===== config.mk =====
export PLATFORM = asap7
export DESIGN_NAME = ss_mac_seq_flat
export DESIGN_NICKNAME = d
export VERILOG_FILES = /design/src/rtl/ss_mac_seq_if.sv /design/src/rtl/ss_mac_seq.sv /design/src/flat_wrapper.sv
export SDC_FILE = /design/constraint.sdc
export NUM_CORES = 1
export LEC_CHECK = 0
export BUFFER_PORTS_ARGS = -buffer_cell BUFx3_ASAP7_75t_R
export CAP_MARGIN = 20
export CORE_ASPECT_RATIO = 0.5
export CORE_MARGIN = 1.2
export CORE_UTILIZATION = 55
export CORNER = TC
export DETAILED_ROUTE_END_ITERATION = 8
export HOLD_SLACK_MARGIN = 5.0
export PLACE_DENSITY = 0.89
export SLEW_MARGIN = 10
export SYNTH_ARGS = -nofsm -noshare
export SYNTH_HDL_FRONTEND = slang
export SYNTH_SLANG_ARGS = --single-unit

===== constraint.sdc =====
# times in ps, capacitances in fF
create_clock -name clk -period 1150 [get_ports clk]
set_input_delay 57.5 -clock clk [delete_from_list [all_inputs] [get_ports clk]]
set_output_delay 57.5 -clock clk [all_outputs]
set_load 0.5 [all_outputs]

===== src/rtl/ss_mac_seq_if.sv =====
// Handshake/data bundle for ss_mac_seq.
// master: the job issuer / result consumer side. slave: the MAC itself.
interface ss_mac_seq_if #(
  parameter int NCH   = 8,
  parameter int IW    = 11,
  parameter int RW    = 8,
  parameter int ACC_W = 10,
  parameter int LW    = 8
) ();
  logic [NCH*IW-1:0] x_input;
  logic [NCH*RW-1:0] x_randnum;
  logic              start;
  logic [LW-1:0]     len;
  logic              busy;
  logic [ACC_W-1:0]  z_output;
  logic              z_valid;
  logic              z_ready;
  logic              ovf;

  modport master (
    output x_input, x_randnum, start, len, z_ready,
    input  busy, z_output, z_valid, ovf
  );

  modport slave (
    input  x_input, x_randnum, start, len, z_ready,
    output busy, z_output, z_valid, ovf
  );
endinterface


===== src/rtl/ss_mac_seq.sv =====
// Self-sequencing stochastic-symbol MAC.
// Each cycle in RUN one channel (round-robin from 0) converts its live operand
// and random number into a symbol that is added into the accumulator; after
// len symbols the result is offered on a valid/ready handshake with a sticky
// overflow flag.
// Build option: define SS_MAC_SAT_EN to clamp the accumulator at 2^ACC_W-1 on
// overflow; left undefined, the accumulator wraps modulo 2^ACC_W.
module ss_mac_seq #(
  parameter int NCH   = 8,
  parameter int IW    = 11,
  parameter int RW    = 8,
  parameter int SW    = IW - RW + 1,
  parameter int ACC_W = 10,
  parameter int LW    = 8
) (
  input  logic           clk,
  input  logic           rst,
  ss_mac_seq_if.slave    bus
);

  localparam int CH_W  = (NCH > 1) ? $clog2(NCH) : 1;
  localparam int SUM_W = ACC_W + 1;

  typedef enum logic [1:0] {
    IDLE = 2'd0,
    RUN  = 2'd1,
    DONE = 2'd2
  } state_t;

  state_t           state;
  logic [ACC_W-1:0] acc;
  logic [CH_W-1:0]  ch;
  logic [LW-1:0]    cnt;
  logic             z_valid;
  logic             busy;
  logic             ovf;

  logic [IW-1:0]    x_sel;
  logic [RW-1:0]    r_sel;
  logic [SW-1:0]    sym;
  logic [SUM_W-1:0] sum;

  // Carry bit of the widened sum marks an overflowing add; the result either
  // clamps to full scale or keeps the low ACC_W bits (wrap).
  function automatic logic [ACC_W-1:0] acc_limit(input logic [SUM_W-1:0] s);
`ifdef SS_MAC_SAT_EN
    return s[ACC_W] ? {ACC_W{1'b1}} : s[ACC_W-1:0];
`else
    return s[ACC_W-1:0];
`endif
  endfunction

  // Symbol of the currently selected channel: integer part of the operand
  // plus one when its fraction strictly beats the random number.
  always_comb begin
    x_sel = bus.x_input[ch*IW +: IW];
    r_sel = bus.x_randnum[ch*RW +: RW];
    sym   = SW'(x_sel[IW-1:RW]) + ((x_sel[RW-1:0] > r_sel) ? SW'(1) : SW'(0));
    sum   = {1'b0, acc} + SUM_W'(sym);
  end

  // Job sequencer: IDLE -> RUN (len adds) -> DONE (hold until accepted).
  always_ff @(posedge clk) begin
    if (!rst) begin
      state   <= IDLE;
      acc     <= '0;
      ch      <= '0;
      cnt     <= '0;
      z_valid <= 1'b0;
      busy    <= 1'b0;
      ovf     <= 1'b0;
    end else begin
      case (state)
        IDLE: begin
          if (bus.start) begin
            acc  <= '0;
            ovf  <= 1'b0;
            ch   <= '0;
            busy <= 1'b1;
            if (bus.len != '0) begin
              cnt   <= bus.len;
              state <= RUN;
            end else begin
              cnt     <= '0;
              z_valid <= 1'b1;
              state   <= DONE;
            end
          end
        end
        RUN: begin
          acc <= acc_limit(sum);
          if (sum[ACC_W]) ovf <= 1'b1;
          ch  <= (ch == CH_W'(NCH - 1)) ? '0 : ch + 1'b1;
          cnt <= cnt - LW'(1);
          if (cnt == LW'(1)) begin
            z_valid <= 1'b1;
            state   <= DONE;
          end
        end
        DONE: begin
          if (bus.z_ready) begin
            z_valid <= 1'b0;
            busy    <= 1'b0;
            state   <= IDLE;
          end
        end
        default: state <= IDLE;
      endcase
    end
  end

  assign bus.z_output = acc;
  assign bus.z_valid  = z_valid;
  assign bus.busy     = busy;
  assign bus.ovf      = ovf;

endmodule


===== src/flat_wrapper.sv =====
// flat-port wrapper written by rule: the top's interface ports become plain ports
module ss_mac_seq_flat 
#(
  parameter int NCH   = 8,
  parameter int IW    = 11,
  parameter int RW    = 8,
  parameter int SW    = IW - RW + 1,
  parameter int ACC_W = 10,
  parameter int LW    = 8
)
  (clk, rst, bus_x_input, bus_x_randnum, bus_start, bus_len, bus_z_ready, bus_busy, bus_z_output, bus_z_valid, bus_ovf);
  ss_mac_seq_if #(.NCH(NCH), .IW(IW), .RW(RW), .ACC_W(ACC_W), .LW(LW)) bus_i ();
  input  logic clk;
  input  logic rst;
  input wire logic [$bits(bus_i.x_input)-1:0] bus_x_input;
  input wire logic [$bits(bus_i.x_randnum)-1:0] bus_x_randnum;
  input wire logic [$bits(bus_i.start)-1:0] bus_start;
  input wire logic [$bits(bus_i.len)-1:0] bus_len;
  input wire logic [$bits(bus_i.z_ready)-1:0] bus_z_ready;
  output wire logic [$bits(bus_i.busy)-1:0] bus_busy;
  output wire logic [$bits(bus_i.z_output)-1:0] bus_z_output;
  output wire logic [$bits(bus_i.z_valid)-1:0] bus_z_valid;
  output wire logic [$bits(bus_i.ovf)-1:0] bus_ovf;
  assign bus_i.x_input = bus_x_input;
  assign bus_i.x_randnum = bus_x_randnum;
  assign bus_i.start = bus_start;
  assign bus_i.len = bus_len;
  assign bus_i.z_ready = bus_z_ready;
  assign bus_busy = bus_i.busy;
  assign bus_z_output = bus_i.z_output;
  assign bus_z_valid = bus_i.z_valid;
  assign bus_ovf = bus_i.ovf;
  ss_mac_seq #(.NCH(NCH), .IW(IW), .RW(RW), .SW(SW), .ACC_W(ACC_W), .LW(LW)) u_core (.clk(clk), .rst(rst), .bus(bus_i));
endmodule

==> impl_results.rst, run 1 <==
.. list-table::
   :header-rows: 1

   * - Metric
     - Value
   * - Commonest register cell after synthesis
     - DFFHQNx1
   * - Asr flop ratio synth
     - 0%
   * - Combinational Power Share
     - 64.1%
   * - Routability congestion estimate from global placement
     - 0.579
   * - Net count after synthesis
     - 669
   * - Sequential fraction of the synthesis area
     - 14.1%
   * - Reg2reg setup slack
     - 319 ps
   * - Internal Pwr Total
     - 87.9 µW
   * - Max Fclk
     - 1200 MHz
   * - Clock buffers created by TritonCTS
     - 3
   * - Drt via density
     - 7.22
   * - Crit path launch
     - u_core.ch[0]
   * - Routed length on M4
     - 221 µm
   * - Clock Root Buffer
     - BUFx4
   * - Die width
     - 16.4 µm
   * - Power per unit of standard cell area
     - 2000 nW/µm²
   * - Length in cells of the worst reg-to-reg path
     - 18
   * - Nets@finish
     - 823
   * - Instance count of the mapped netlist
     - 504
   * - Fraction of layout cells with a size suffix above 1
     - 55.3%
   * - Max cap viols
     - 0
   * - Detailed-route via count
     - 5102
   * - Maximum number of pins on one net before global-route repair
     - 78
   * - Maximum fanout encountered on the critical timing path
     - 77
   * - Count of antenna diodes in the layout
     - 0
   * - Initial Util
     - 57.2%
   * - Status
     - finished clean
   * - Avg WL per Cell
     - 1.93 µm
   * - Portion of the clock cycle consumed by the worst path in the final layout
     - 72.3%
   * - Floorplan die height
     - 9.39 µm
   * - Count of fill cells added during filler insertion
     - 564
   * - Final setup fails
     - 0
   * - Post-synthesis instance area
     - 53.8 µm²
   * - Critical path type
     - register to register
   * - Clock-pin slew of the registers on the worst-case setup and hold paths
     - 27 ps
   * - Sequential cell area
     - 7.60 µm²
   * - Total Die Area
     - 154 µm²
   * - Worst hold start
     - bus_len[5]
   * - Number of warning messages in the yosys log
     - 1
   * - Final-report hold violation count
     - 0
   * - Relative slew slack
     - 35.8%
   * - Number of DRC markers after the initial detailed-route iteration
     - 190
   * - Clock power frac
     - 10.5%
   * - First-pass GRT wire length
     - 2170 µm
   * - M3 wire len
     - 595 µm
   * - Crit path setup slack, layout
     - 319 ps
   * - Remaining global-route overflow
     - 0
   * - Clock tree buffer depth
     - 2
   * - Worst slack after detailed placement
     - 322 ps
   * - Count of input and output buffers
     - 176
   * - Critical path arrival
     - 873 ps
   * - Maximum VDD drop
     - 0.00102 V
   * - Endpoint of the worst hold-timing path
     - u_core.cnt[5]
   * - Final routed wirelength across all metal layers
     - 1370 µm
   * - Final critical path time including I/O delays and setup
     - 831 ps
   * - Wire length the detailed router placed on M2
     - 432 µm
   * - Sw Pwr
     - 49.9 µW
   * - Count of nets left with antenna violations after detail routing
     - 0
   * - CTS Hold Bufs
     - 0
   * - CTS tree
     - done
   * - Tightest Pin Transition
     - 205 ps
   * - Sort of element at the start of the critical path
     - register
   * - Relative area change from synthesis to final layout
     - 27.9%
   * - Post-detailed-route DRC marker count
     - 0
   * - Drt first pass iters
     - 4
   * - Critical R2R Launch
     - u_core.ch[0]
   * - Worst hold path cell count
     - 2
   * - Classification of the worst-slack hold path
     - input port to register
   * - Count of different cell masters after synthesis
     - 42
   * - CTS H-Tree Depth
     - 1
   * - Total track usage
     - 10.6%
   * - Leakage
     - 62.5 nW
   * - Unrepaired setup endpoints after global routing
     - no
   * - Final Skew
     - 2.47 ps
   * - Post-layout util
     - 73.2%
   * - Switching fraction of total power
     - 36.2%
   * - Top Metal Used
     - M5
   * - Number of post-CTS setup repair buffers
     - 0
   * - Kind of end point of the critical path
     - register
   * - Average cell area after synthesis
     - 0.107 µm²
   * - Clock net sink count
     - 26
   * - FP Rows
     - 25
   * - Register bit count reported by yosys
     - 26
   * - Placeable core region
     - 94.0 µm²
   * - Combined area of the multi-input logic cells
     - 40.5 µm²
   * - Resized cells post-CTS
     - 0
   * - Reg power frac
     - 25.4%
   * - Vias in the first global route
     - 4864
   * - Setup TNS Final
     - 0 ps
   * - Detailed placement HPWL
     - 1130 µm
   * - Io pins
     - 177
   * - Required time of the worst setup path
     - 1192 ps
   * - Worst reg2reg path endpoint
     - u_core.bus.ovf
   * - Final-report max-slew violation count
     - 0
   * - Clk Latency, worst-skew pair
     - 54 ps
cell families after synthesis:
family / after synthesis / synth area share (%)
xor gates and xnor gates: 12 / 3.60
and+or+nand+nor: 183 / 30.9
buffers and inverters: 104 / 10.7
adders and majority gates: 4 / 1.11
AOI/OAI and AO/OA: 175 / 39.5
DFF: 26 / 14.1
cells in the mapped netlist, types with 2 or more instances:
library cell	instances	share of area, %
OAI21x1	6	1.3
AO32x1	2	0.43
INVx1	73	5.9
AND2x2	57	9.3
OA31x2	4	1.6
NOR2x1	10	1.6
OR4x1	10	1.9
AO222x2	2	0.65
OA221x2	3	1.3
OR3x1	17	2.8
NAND2x1	56	9.1
AOI21x1	7	1.5
OR5x1	2	0.43
XNOR2x2	10	3.0
OA21x2	14	2.7
OA211x2	57	12
AO211x2	7	3.0
NOR3x1	4	1.2
AO21x1	51	8.3
AND5x1	2	0.43
AOI211x1	3	0.98
BUFx2	23	3.1
AND4x1	4	0.76
DFFHQNx1	26	14
MAJx2	3	0.73
OR2x2	7	1.1
AND3x1	13	2.1
BUFx3	2	0.33
BUFx6f	4	1.1
AO221x1	4	1.1
OA22x2	10	2.7
layer usage:
layer	GRT usage [%]	vias to the layer above
M1	-	2076
M2	21.3	2527
M3	19.7	390
M4	6.13	109
M5	4.77	0
M6	0	0
M7	0	-
worst max-delay path: stages, from the launching register on:
cell and delay (ps):
DFFHQNx2 58, BUFx3 76, INVx3 104, OA211x2 84
OR3x1 32, NAND2x1 21, XNOR2x1 14, OR4x1 45
AND3x1 26, OR4x2 59, XNOR2x2 36, FAx1 39
INVx1 24, AND2x2 26, OA22x2 24, OA31x2 34
AO211x2 33, OR4x1 42, AOI21x1 13
worst max path at each step:
stage,to,slack [ps],depth (start not counted)
detailed placement,u_core.bus.ovf,322,18
CTS,u_core.bus.ovf,322,18
floorplan,u_core.bus.ovf,505,18
global route,u_core.bus.ovf,283,18
global placement,u_core.bus.ovf,335,18
finish,u_core.bus.ovf,319,18
cells in the final DEF (no fill, tap or decap), types with 4 or more instances in the layout:
cell	n
AND2x2	57
AND3x1	13
AND4x1	4
AO211x2	7
AO21x1	51
AO221x1	4
AOI21x1	7
BUFx3	178
DFFHQNx1	25
INVx1	73
NAND2x1	56
NOR2x1	10
NOR3x1	4
OA211x2	57
OA21x2	14
OA22x2	10
OA31x2	4
OAI21x1	6
OR2x2	7
OR3x1	17
OR4x1	10
XNOR2x2	10
power by group through the flow:
stage | clock network (mW) | logic, mW | registers (mW)
global placement | 0 | 0.0870 | 0.0362
global route | 0.0152 | 0.0926 | 0.0353
finish | 0.0145 | 0.0883 | 0.0351
floorplan | 0 | 0.0722 | 0.0344
CTS | 0.0145 | 0.0882 | 0.0350
detailed placement | 0 | 0.0881 | 0.0362
registers in the layout, indices dropped and copies added (netlist names):
| register | flops |
|---|---|
| u_core.bus.z_valid | 1 |
| u_core.bus.busy | 1 |
| u_core.bus.z_output | 10 |
| u_core.bus.ovf | 1 |
| u_core.cnt | 8 |
| u_core.ch | 3 |
| u_core.state | 2 |
layout make-up:
cell class	count	share of cell area, %
Clock buffer	4	0.614
Inverter	75	4.83
Multi-Input combinational cell	374	58.8
Sequential cell	26	11.0
Tap cell	50	2.12
Timing Repair Buffer	178	22.6
metrics by stage:
| step | instances | instance area, µm² | power (mW) | hold WS, ps |
|---|---|---|---|---|
| after CTS | 707 | 68.8 | 0.138 | 32.1 |
| after floorplan | 504 | 53.8 | 0.107 | 63.5 |
| after detailed placement | 703 | 68.4 | 0.124 | 66.0 |
| after global placement | 703 | 68.4 | 0.123 | 65.8 |
| final | 707 | 68.8 | 0.138 | 32.1 |
| after global routing | 707 | 68.8 | 0.143 | 30.7 |
(Power assumes the default switching activity.)
==> inputs of run 2 (changes only) <==
--- a/config.mk
+++ b/config.mk
@@ -9,11 +9,11 @@
 export CAP_MARGIN = 20
 export CORE_ASPECT_RATIO = 0.5
 export CORE_MARGIN = 1.2
-export CORE_UTILIZATION = 55
+export CORE_UTILIZATION = 51
 export CORNER = TC
 export DETAILED_ROUTE_END_ITERATION = 8
 export HOLD_SLACK_MARGIN = 5.0
-export PLACE_DENSITY = 0.89
+export PLACE_DENSITY = 0.84
 export SLEW_MARGIN = 10
 export SYNTH_ARGS = -nofsm -noshare
 export SYNTH_HDL_FRONTEND = slang
==> constraint.sdc (replaced) <==
# times in ps, capacitances in fF
create_clock -name clk -period 770 [get_ports clk]
set_input_delay 38.5 -clock clk [delete_from_list [all_inputs] [get_ports clk]]
set_output_delay 38.5 -clock clk [all_outputs]
set_load 0.5 [all_outputs]
==> run 2 against run 1 <==
- sequential cell count unchanged
- largest power group unchanged
- via count down 0.20%
- maximum frequency rose by 15%
- final cell count is 0.57% higher
- global-route usage fell by 0.60 points
- routed wire length is 1.5% higher
- critical endpoint unchanged
==> impl_results.rst, run 2 (same netlist as run 1, synthesis figures left out) <==
.. list-table::
   :header-rows: 1

   * - Metric
     - Value
   * - Initial Util
     - 53.0% (was 57.2%)
   * - Internal Pwr Total
     - 130 µW (was 87.9 µW)
   * - Kind of end point of the critical path
     - register (unchanged)
   * - Tightest Pin Transition
     - 163 ps (was 205 ps)
   * - Remaining global-route overflow
     - 0 (unchanged)
   * - Critical path arrival
     - 763 ps (was 873 ps)
   * - Clock buffers created by TritonCTS
     - 3 (unchanged)
   * - Worst hold path cell count
     - 2 (unchanged)
   * - CTS tree
     - done (unchanged)
   * - Count of input and output buffers
     - 176 (unchanged)
   * - Total instance count after detailed placement
     - 707 (was 703)
   * - Length in cells of the worst reg-to-reg path
     - 18 (unchanged)
   * - Max cap viols
     - 0 (unchanged)
   * - Maximum fanout encountered on the critical timing path
     - 76 (was 77)
   * - Maximum number of pins on one net before global-route repair
     - 77 (was 78)
   * - Fraction of layout cells with a size suffix above 1
     - 55.4% (was 55.3%)
   * - Clock tree buffer depth
     - 2 (unchanged)
   * - Relative area change from synthesis to final layout
     - 28.4% (was 27.9%)
   * - Nets@finish
     - 825 (was 823)
   * - FP Rows
     - 26 (was 25)
   * - Status
     - finished clean (unchanged)
   * - Vias in the first global route
     - 4908 (was 4864)
   * - Clock Root Buffer
     - BUFx4 (unchanged)
   * - Io pins
     - 177 (unchanged)
   * - Final-report hold violation count
     - 0 (unchanged)
   * - Avg WL per Cell
     - 1.95 µm (was 1.93 µm)
   * - Final Skew
     - 3.10 ps (was 2.47 ps)
   * - Leakage
     - 63.0 nW (was 62.5 nW)
   * - Critical path type
     - register to register (unchanged)
   * - Count of nets left with antenna violations after detail routing
     - 0 (unchanged)
   * - Flip-flop count of the largest register, all copies and words added
     - 10 (unchanged)
   * - Final setup fails
     - 0 (unchanged)
   * - Combinational Power Share
     - 64.3% (was 64.1%)
   * - Classification of the worst-slack hold path
     - input port to register (unchanged)
   * - Setup TNS Final
     - 0 ps (unchanged)
   * - Post-detailed-route DRC marker count
     - 0 (unchanged)
   * - Largest stage delay on the critical path
     - 71 ps (was 104 ps)
   * - Detailed placement HPWL
     - 1150 µm (was 1130 µm)
   * - Total track usage
     - 9.99% (was 10.6%)
   * - Count of antenna diodes in the layout
     - 0 (unchanged)
   * - Sort of element at the start of the critical path
     - register (unchanged)
   * - Clock-pin slew of the registers on the worst-case setup and hold paths
     - 29 ps (was 27 ps)
   * - Switching fraction of total power
     - 36.9% (was 36.2%)
   * - Resized cells post-CTS
     - 0 (unchanged)
   * - Crit path cell chain
     - BUFx6f > AND2x2 > AO21x1 > OA22x2 > NAND2x1 > XNOR2x2 > OR4x1 > AND3x1 > OR4x2 > XNOR2x2 > FAx1 > INVx1 > AND2x2 > OA22x2 > OA31x2 > AO211x2 > OR4x1 > AOI21x1 (was BUFx3 > INVx3 > OA211x2 > OR3x1 > NAND2x1 > XNOR2x1 > OR4x1 > AND3x1 > OR4x2 > XNOR2x2 > FAx1 > INVx1 > AND2x2 > OA22x2 > OA31x2 > AO211x2 > OR4x1 > AOI21x1)
   * - Detailed-route via count
     - 5092 (was 5102)
   * - Highest-count cells in the layout ignoring fill and taps
     - BUFx3 (179), INVx1 (73), OA211x2 (57), AND2x2 (57), NAND2x1 (56) (was BUFx3 (178), INVx1 (73), OA211x2 (57), AND2x2 (57), NAND2x1 (56))
   * - Number of post-CTS setup repair buffers
     - 0 (unchanged)
   * - Power per unit of standard cell area
     - 2970 nW/µm² (was 2000 nW/µm²)
   * - Number of DRC markers after the initial detailed-route iteration
     - 151 (was 190)
   * - CTS H-Tree Depth
     - 1 (unchanged)
   * - Final routed wirelength across all metal layers
     - 1390 µm (was 1370 µm)
   * - Total Die Area
     - 164 µm² (was 154 µm²)
   * - Clk Latency, worst-skew pair
     - 55 ps (was 54 ps)
   * - Routability congestion estimate from global placement
     - 0.571 (was 0.579)
   * - Max Fclk
     - 1390 MHz (was 1200 MHz)
   * - Floorplan die height
     - 9.66 µm (was 9.39 µm)
   * - Highest-delay cell along the critical path
     - DFFHQNx2 (was INVx3)
   * - Clock net sink count
     - 26 (unchanged)
   * - Die width
     - 16.9 µm (was 16.4 µm)
   * - Clock power frac
     - 10.2% (was 10.5%)
   * - Unrepaired setup endpoints after global routing
     - no (unchanged)
   * - Relative slew slack
     - 49.1% (was 35.8%)
   * - Final critical path time including I/O delays and setup
     - 721 ps (was 831 ps)
   * - Drt first pass iters
     - 4 (unchanged)
   * - Maximum VDD drop
     - 0.00131 V (was 0.00102 V)
   * - Placeable core region
     - 102 µm² (was 94.0 µm²)
   * - Most common cell after layout, fill and taps aside
     - BUFx3 (unchanged)
   * - CTS Hold Bufs
     - 0 (unchanged)
   * - Required time of the worst setup path
     - 812 ps (was 1192 ps)
   * - Non-filler cells, final
     - 711 (was 707)
   * - Sw Pwr
     - 75.8 µW (was 49.9 µW)
   * - Drt via density
     - 7.16 (was 7.22)
   * - First-pass GRT wire length
     - 2150 µm (was 2170 µm)
   * - Portion of the clock cycle consumed by the worst path in the final layout
     - 93.6% (was 72.3%)
   * - Final-report max-slew violation count
     - 0 (unchanged)
   * - Reg power frac
     - 25.6% (was 25.4%)
-- run 2: path summary, 6_finish.rpt --
path,startpoint,slack [ps],endpoint
min reg2reg,u_core.bus.z_valid,65,u_core.bus.z_valid
max,u_core.ch[0],49,u_core.bus.ovf
max reg2reg,u_core.ch[0],49,u_core.bus.ovf
min,bus_len[5],11,u_core.cnt[5]
-- run 2: stage by stage --
stage / power [mW] / worst slack (ps) / cell area [µm²] / util [%] / hold WS, ps
after floorplan: 0.159 / 125 / 53.8 / - / 54.9
after global routing: 0.213 / 27.9 / 69.1 / 68.0 / 10.0
final: 0.205 / 49.3 / 69.1 / 68.0 / 11.1
after global placement: 0.185 / 72.6 / 68.7 / 67.6 / 65.5
after detailed placement: 0.186 / 64.2 / 68.7 / 67.6 / 65.7
after CTS: 0.205 / 61.6 / 69.1 / 68.0 / 11.0
-- run 2: final cells by class --
class | count | area [µm²]
repair buffers | 180 | 15.8
flip-flops and latches | 26 | 7.60
inverters | 75 | 3.32
clock buffers | 3 | 0.306
multi-input cells | 374 | 40.5
fillers | 574 | 32.5
well taps | 52 | 1.52
clock inverters | 1 | 0.0729
-- run 2: layer usage --
layer	wire, µm	GRT usage (%)	vias to the layer above
M7	0	0	-
M6	0	0	0
M5	113	4.34	0
M4	195	5.29	112
M3	587	18.7	345
M2	490	20.5	2555
M1	-	-	2080
-- run 2: power by group through the flow --
stage	registers (mW)	clock network, mW	logic (mW)
floorplan	0.0514	0	0.108
global placement	0.0542	0	0.131
detailed placement	0.0542	0	0.132
CTS	0.0525	0.0210	0.132
global route	0.0530	0.0223	0.138
finish	0.0526	0.0209	0.132
-- run 2: worst max-delay path: cells and delay by family, from the launching register on --
family                   cells  cell delay, ps
flip-flops                   1              71
AO/OA/AOI/OAI                6             151
AND/OR/NAND/NOR              7             269
XOR/XNOR                     2              75
buffers and inverters        2              59
adder cells (fa/ha/maj)      1              40
==> inputs of run 3 (changes only) <==
==> constraint.sdc (replaced) <==
# times in ps, capacitances in fF
create_clock -name clk -period 770 [get_ports clk]
set_input_delay 115.5 -clock clk [delete_from_list [all_inputs] [get_ports clk]]
set_output_delay 115.5 -clock clk [all_outputs]
set_load 0.5 [all_outputs]
==> run 3 against run 2 <==
- worst hold slack improved by 55 ps
- die area unchanged
- utilization up 0.27 points
- critical path depth unchanged
- setup slack lost 8.4 ps
- power increased by 0.87%
- final cell count grew 0.28%
- count of clock-buffer cells in the layout up 1
- global-route usage about the same
- via count increased by 3.0%
- critical path type unchanged
- largest cell class unchanged
- largest power group unchanged
==> impl_results.rst, run 3 (same netlist as run 1, synthesis figures left out) <==
.. list-table::
   :header-rows: 1

   * - Metric
     - Value
   * - Avg WL per Cell
     - 1.96 µm (was 1.95 µm)
   * - Initial Util
     - 53.0% (unchanged)
   * - Clock Root Buffer
     - BUFx4 (unchanged)
   * - CTS Hold Bufs
     - 0 (unchanged)
   * - Resized cells post-CTS
     - 0 (unchanged)
   * - Drt via density
     - 7.36 (was 7.16)
   * - Relative slew slack
     - 50.7% (was 49.1%)
   * - Total Die Area
     - 164 µm² (unchanged)
   * - Post-Layout Inst Area
     - 69.4 µm² (was 69.1 µm²)
   * - Count of antenna diodes in the layout
     - 0 (unchanged)
   * - Max cap viols
     - 0 (unchanged)
   * - CTS H-Tree Depth
     - 1 (unchanged)
   * - Count of fill cells added during filler insertion
     - 585 (was 574)
   * - Final-report max-slew violation count
     - 0 (unchanged)
   * - Sequential cell area
     - 7.60 µm² (unchanged)
   * - Final setup fails
     - 0 (unchanged)
   * - Clock buffers created by TritonCTS
     - 3 (unchanged)
   * - Crit path cell chain
     - BUFx6f > AND2x2 > AO211x2 > OA211x2 > OA211x2 > AO21x1 > OR4x1 > AND3x1 > OR4x2 > XNOR2x2 > FAx1 > INVx1 > AND2x2 > OA22x2 > OA31x2 > AO211x2 > OR4x1 > AOI21x1 (was BUFx6f > AND2x2 > AO21x1 > OA22x2 > NAND2x1 > XNOR2x2 > OR4x1 > AND3x1 > OR4x2 > XNOR2x2 > FAx1 > INVx1 > AND2x2 > OA22x2 > OA31x2 > AO211x2 > OR4x1 > AOI21x1)
   * - Required time of the worst setup path
     - 812 ps (about the same)
   * - Clock net sink count
     - 26 (unchanged)
   * - Crit path setup slack, layout
     - 40.9 ps (was 49.3 ps)
   * - Vias in the first global route
     - 4901 (was 4908)
   * - Highest-delay cell along the critical path
     - DFFHQNx2 (unchanged)
   * - Worst hold slack
     - 65.8 ps (was 11.1 ps)
   * - Placeable core region
     - 102 µm² (unchanged)
   * - Nets@finish
     - 827 (was 825)
   * - Combined area of the multi-input logic cells
     - 40.5 µm² (unchanged)
   * - Family of cells with the greatest summed delay on the critical path
     - simple AND/OR/NAND/NOR gates (unchanged)
   * - Die width
     - 16.9 µm (unchanged)
   * - Non-filler cells, final
     - 713 (was 711)
   * - Count of input and output buffers
     - 176 (unchanged)
   * - Clock tree buffer depth
     - 2 (unchanged)
   * - Clock power frac
     - 10.7% (was 10.2%)
   * - Combinational Power Share
     - 64.0% (was 64.3%)
   * - Final-report hold violation count
     - 0 (unchanged)
   * - Leakage
     - 63.6 nW (was 63.0 nW)
   * - Floorplan die height
     - 9.66 µm (unchanged)
   * - Maximum number of pins on one net before global-route repair
     - 77 (unchanged)
   * - Routability congestion estimate from global placement
     - 0.580 (was 0.571)
   * - Final routed wirelength across all metal layers
     - 1400 µm (was 1390 µm)
   * - Final Skew
     - 3.31 ps (was 3.10 ps)
   * - Clock-pin slew of the registers on the worst-case setup and hold paths
     - 28 ps (was 29 ps)
   * - Status
     - finished clean (unchanged)
   * - Most common cell after layout, fill and taps aside
     - BUFx3 (unchanged)
   * - Max Fclk
     - 1370 MHz (was 1390 MHz)
   * - CTS tree
     - done (unchanged)
   * - Relative area change from synthesis to final layout
     - 28.9% (was 28.4%)
   * - Detailed-route via count
     - 5246 (was 5092)
   * - Number of post-CTS setup repair buffers
     - 0 (unchanged)
   * - Fraction of layout cells with a size suffix above 1
     - 55.5% (was 55.4%)
   * - Flip-flop count of the largest register, all copies and words added
     - 10 (unchanged)
   * - Power per unit of standard cell area
     - 2990 nW/µm² (was 2970 nW/µm²)
   * - Switching fraction of total power
     - 36.4% (was 36.9%)
   * - FP Rows
     - 26 (unchanged)
   * - Count of nets left with antenna violations after detail routing
     - 0 (unchanged)
   * - Remaining global-route overflow
     - 0 (unchanged)
   * - Critical path buffers and inverters
     - 2 (unchanged)
   * - Critical path type
     - register to register (unchanged)
   * - Maximum VDD drop
     - 0.00137 V (was 0.00131 V)
   * - Critical path arrival
     - 771 ps (was 763 ps)
   * - Classification of the worst-slack hold path
     - register to register (was input port to register)
   * - Drt first pass iters
     - 4 (unchanged)
   * - Internal Pwr Total
     - 132 µW (was 130 µW)
   * - M3 wire len
     - 606 µm (was 587 µm)
   * - Number of DRC markers after the initial detailed-route iteration
     - 165 (was 151)
   * - Reg power frac
     - 25.3% (was 25.6%)
   * - Unrepaired setup endpoints after global routing
     - no (unchanged)
   * - Sw Pwr
     - 75.4 µW (was 75.8 µW)
   * - First-pass GRT wire length
     - 2130 µm (was 2150 µm)
   * - Tightest Pin Transition
     - 158 ps (was 163 ps)
   * - Detailed placement HPWL
     - 1160 µm (was 1150 µm)
   * - Portion of the clock cycle consumed by the worst path in the final layout
     - 94.7% (was 93.6%)
   * - Highest-count cells in the layout ignoring fill and taps
     - BUFx3 (180), INVx1 (73), OA211x2 (57), AND2x2 (57), NAND2x1 (56) (was BUFx3 (179), INVx1 (73), OA211x2 (57), AND2x2 (57), NAND2x1 (56))
   * - Post-detailed-route DRC marker count
     - 0 (unchanged)
   * - Sort of element at the start of the critical path
     - register (unchanged)
   * - Worst slack after detailed placement
     - 74.1 ps (was 64.2 ps)
   * - Clk Latency, worst-skew pair
     - 56 ps (was 55 ps)
   * - Setup TNS Final
     - 0 ps (unchanged)
   * - Total instance count after detailed placement
     - 709 (was 707)
   * - Routed length on M4
     - 206 µm (was 195 µm)
   * - Wire length the detailed router placed on M2
     - 478 µm (was 490 µm)
   * - Io pins
     - 177 (unchanged)
   * - Total track usage
     - 9.98% (was 9.99%)
   * - Kind of end point of the critical path
     - register (unchanged)
   * - Maximum fanout encountered on the critical timing path
     - 76 (unchanged)
   * - Instance area at placement
     - 68.9 µm² (was 68.7 µm²)
   * - Final critical path time including I/O delays and setup
     - 729 ps (was 721 ps)
   * - Largest stage delay on the critical path
     - 71 ps (about the same)
## run 3: cell types whose count changed in the layout (fill, tap and decap cells not counted)
cell / delta
BUFx3: +1
BUFx4f: +1
BUFx6f: +1
INVx3: -1
## run 3: stage by stage
| step | util, % | power (mW) |
|---|---|---|
| finish | 68.3 | 0.207 |
| global route | 68.3 | 0.215 |
| CTS | 68.3 | 0.207 |
| detailed placement | 67.9 | 0.186 |
| global placement | 67.9 | 0.185 |
| floorplan | - | 0.159 |
## run 3: worst reg2reg max path: stages (launching register included)
cell and delay [ps]:
DFFHQNx2 71, BUFx6f 33, AND2x2 94, AO211x2 24, OA211x2 37, OA211x2 33, AO21x1 23, OR4x1 47
AND3x1 27, OR4x2 58, XNOR2x2 36, FAx1 40, INVx1 24, AND2x2 27, OA22x2 23, OA31x2 34
AO211x2 33, OR4x1 41, AOI21x1 13
## run 3: final cells by class
type	instances	share of cell area [%]
clock buffers	4	0.610
repair buffers	182	23.1
well taps	52	2.19
flip-flops and latches	26	11.0
multi-input cells	374	58.3
inverters	75	4.79
## run 3: path summary, 6_finish.rpt
check / startpoint / endpoint / slack (ps) / cells after the start
worst max register to register: u_core.ch[0] / u_core.bus.ovf / 41 / 18
worst max-delay path: u_core.ch[0] / u_core.bus.ovf / 41 / 18
worst min register to register: u_core.bus.z_valid / u_core.bus.z_valid / 66 / 2
worst min-delay path: u_core.bus.z_valid / u_core.bus.z_valid / 66 / 2
## run 3: layer usage
layer	share of wire [%]	GRT usage (%)
M2	34	20.0
M3	43	19.0
M4	15	5.75
M5	7.8	3.89
M6	0	0
M7	0	0
## run 3: power groups by stage
stage | sequential, mW | clock, mW | combinational, mW
after floorplan | 0.0514 | 0 | 0.108
after global placement | 0.0541 | 0 | 0.131
after detailed placement | 0.0542 | 0 | 0.132
after CTS | 0.0525 | 0.0222 | 0.132
after global routing | 0.0529 | 0.0234 | 0.138
final | 0.0525 | 0.0222 | 0.133
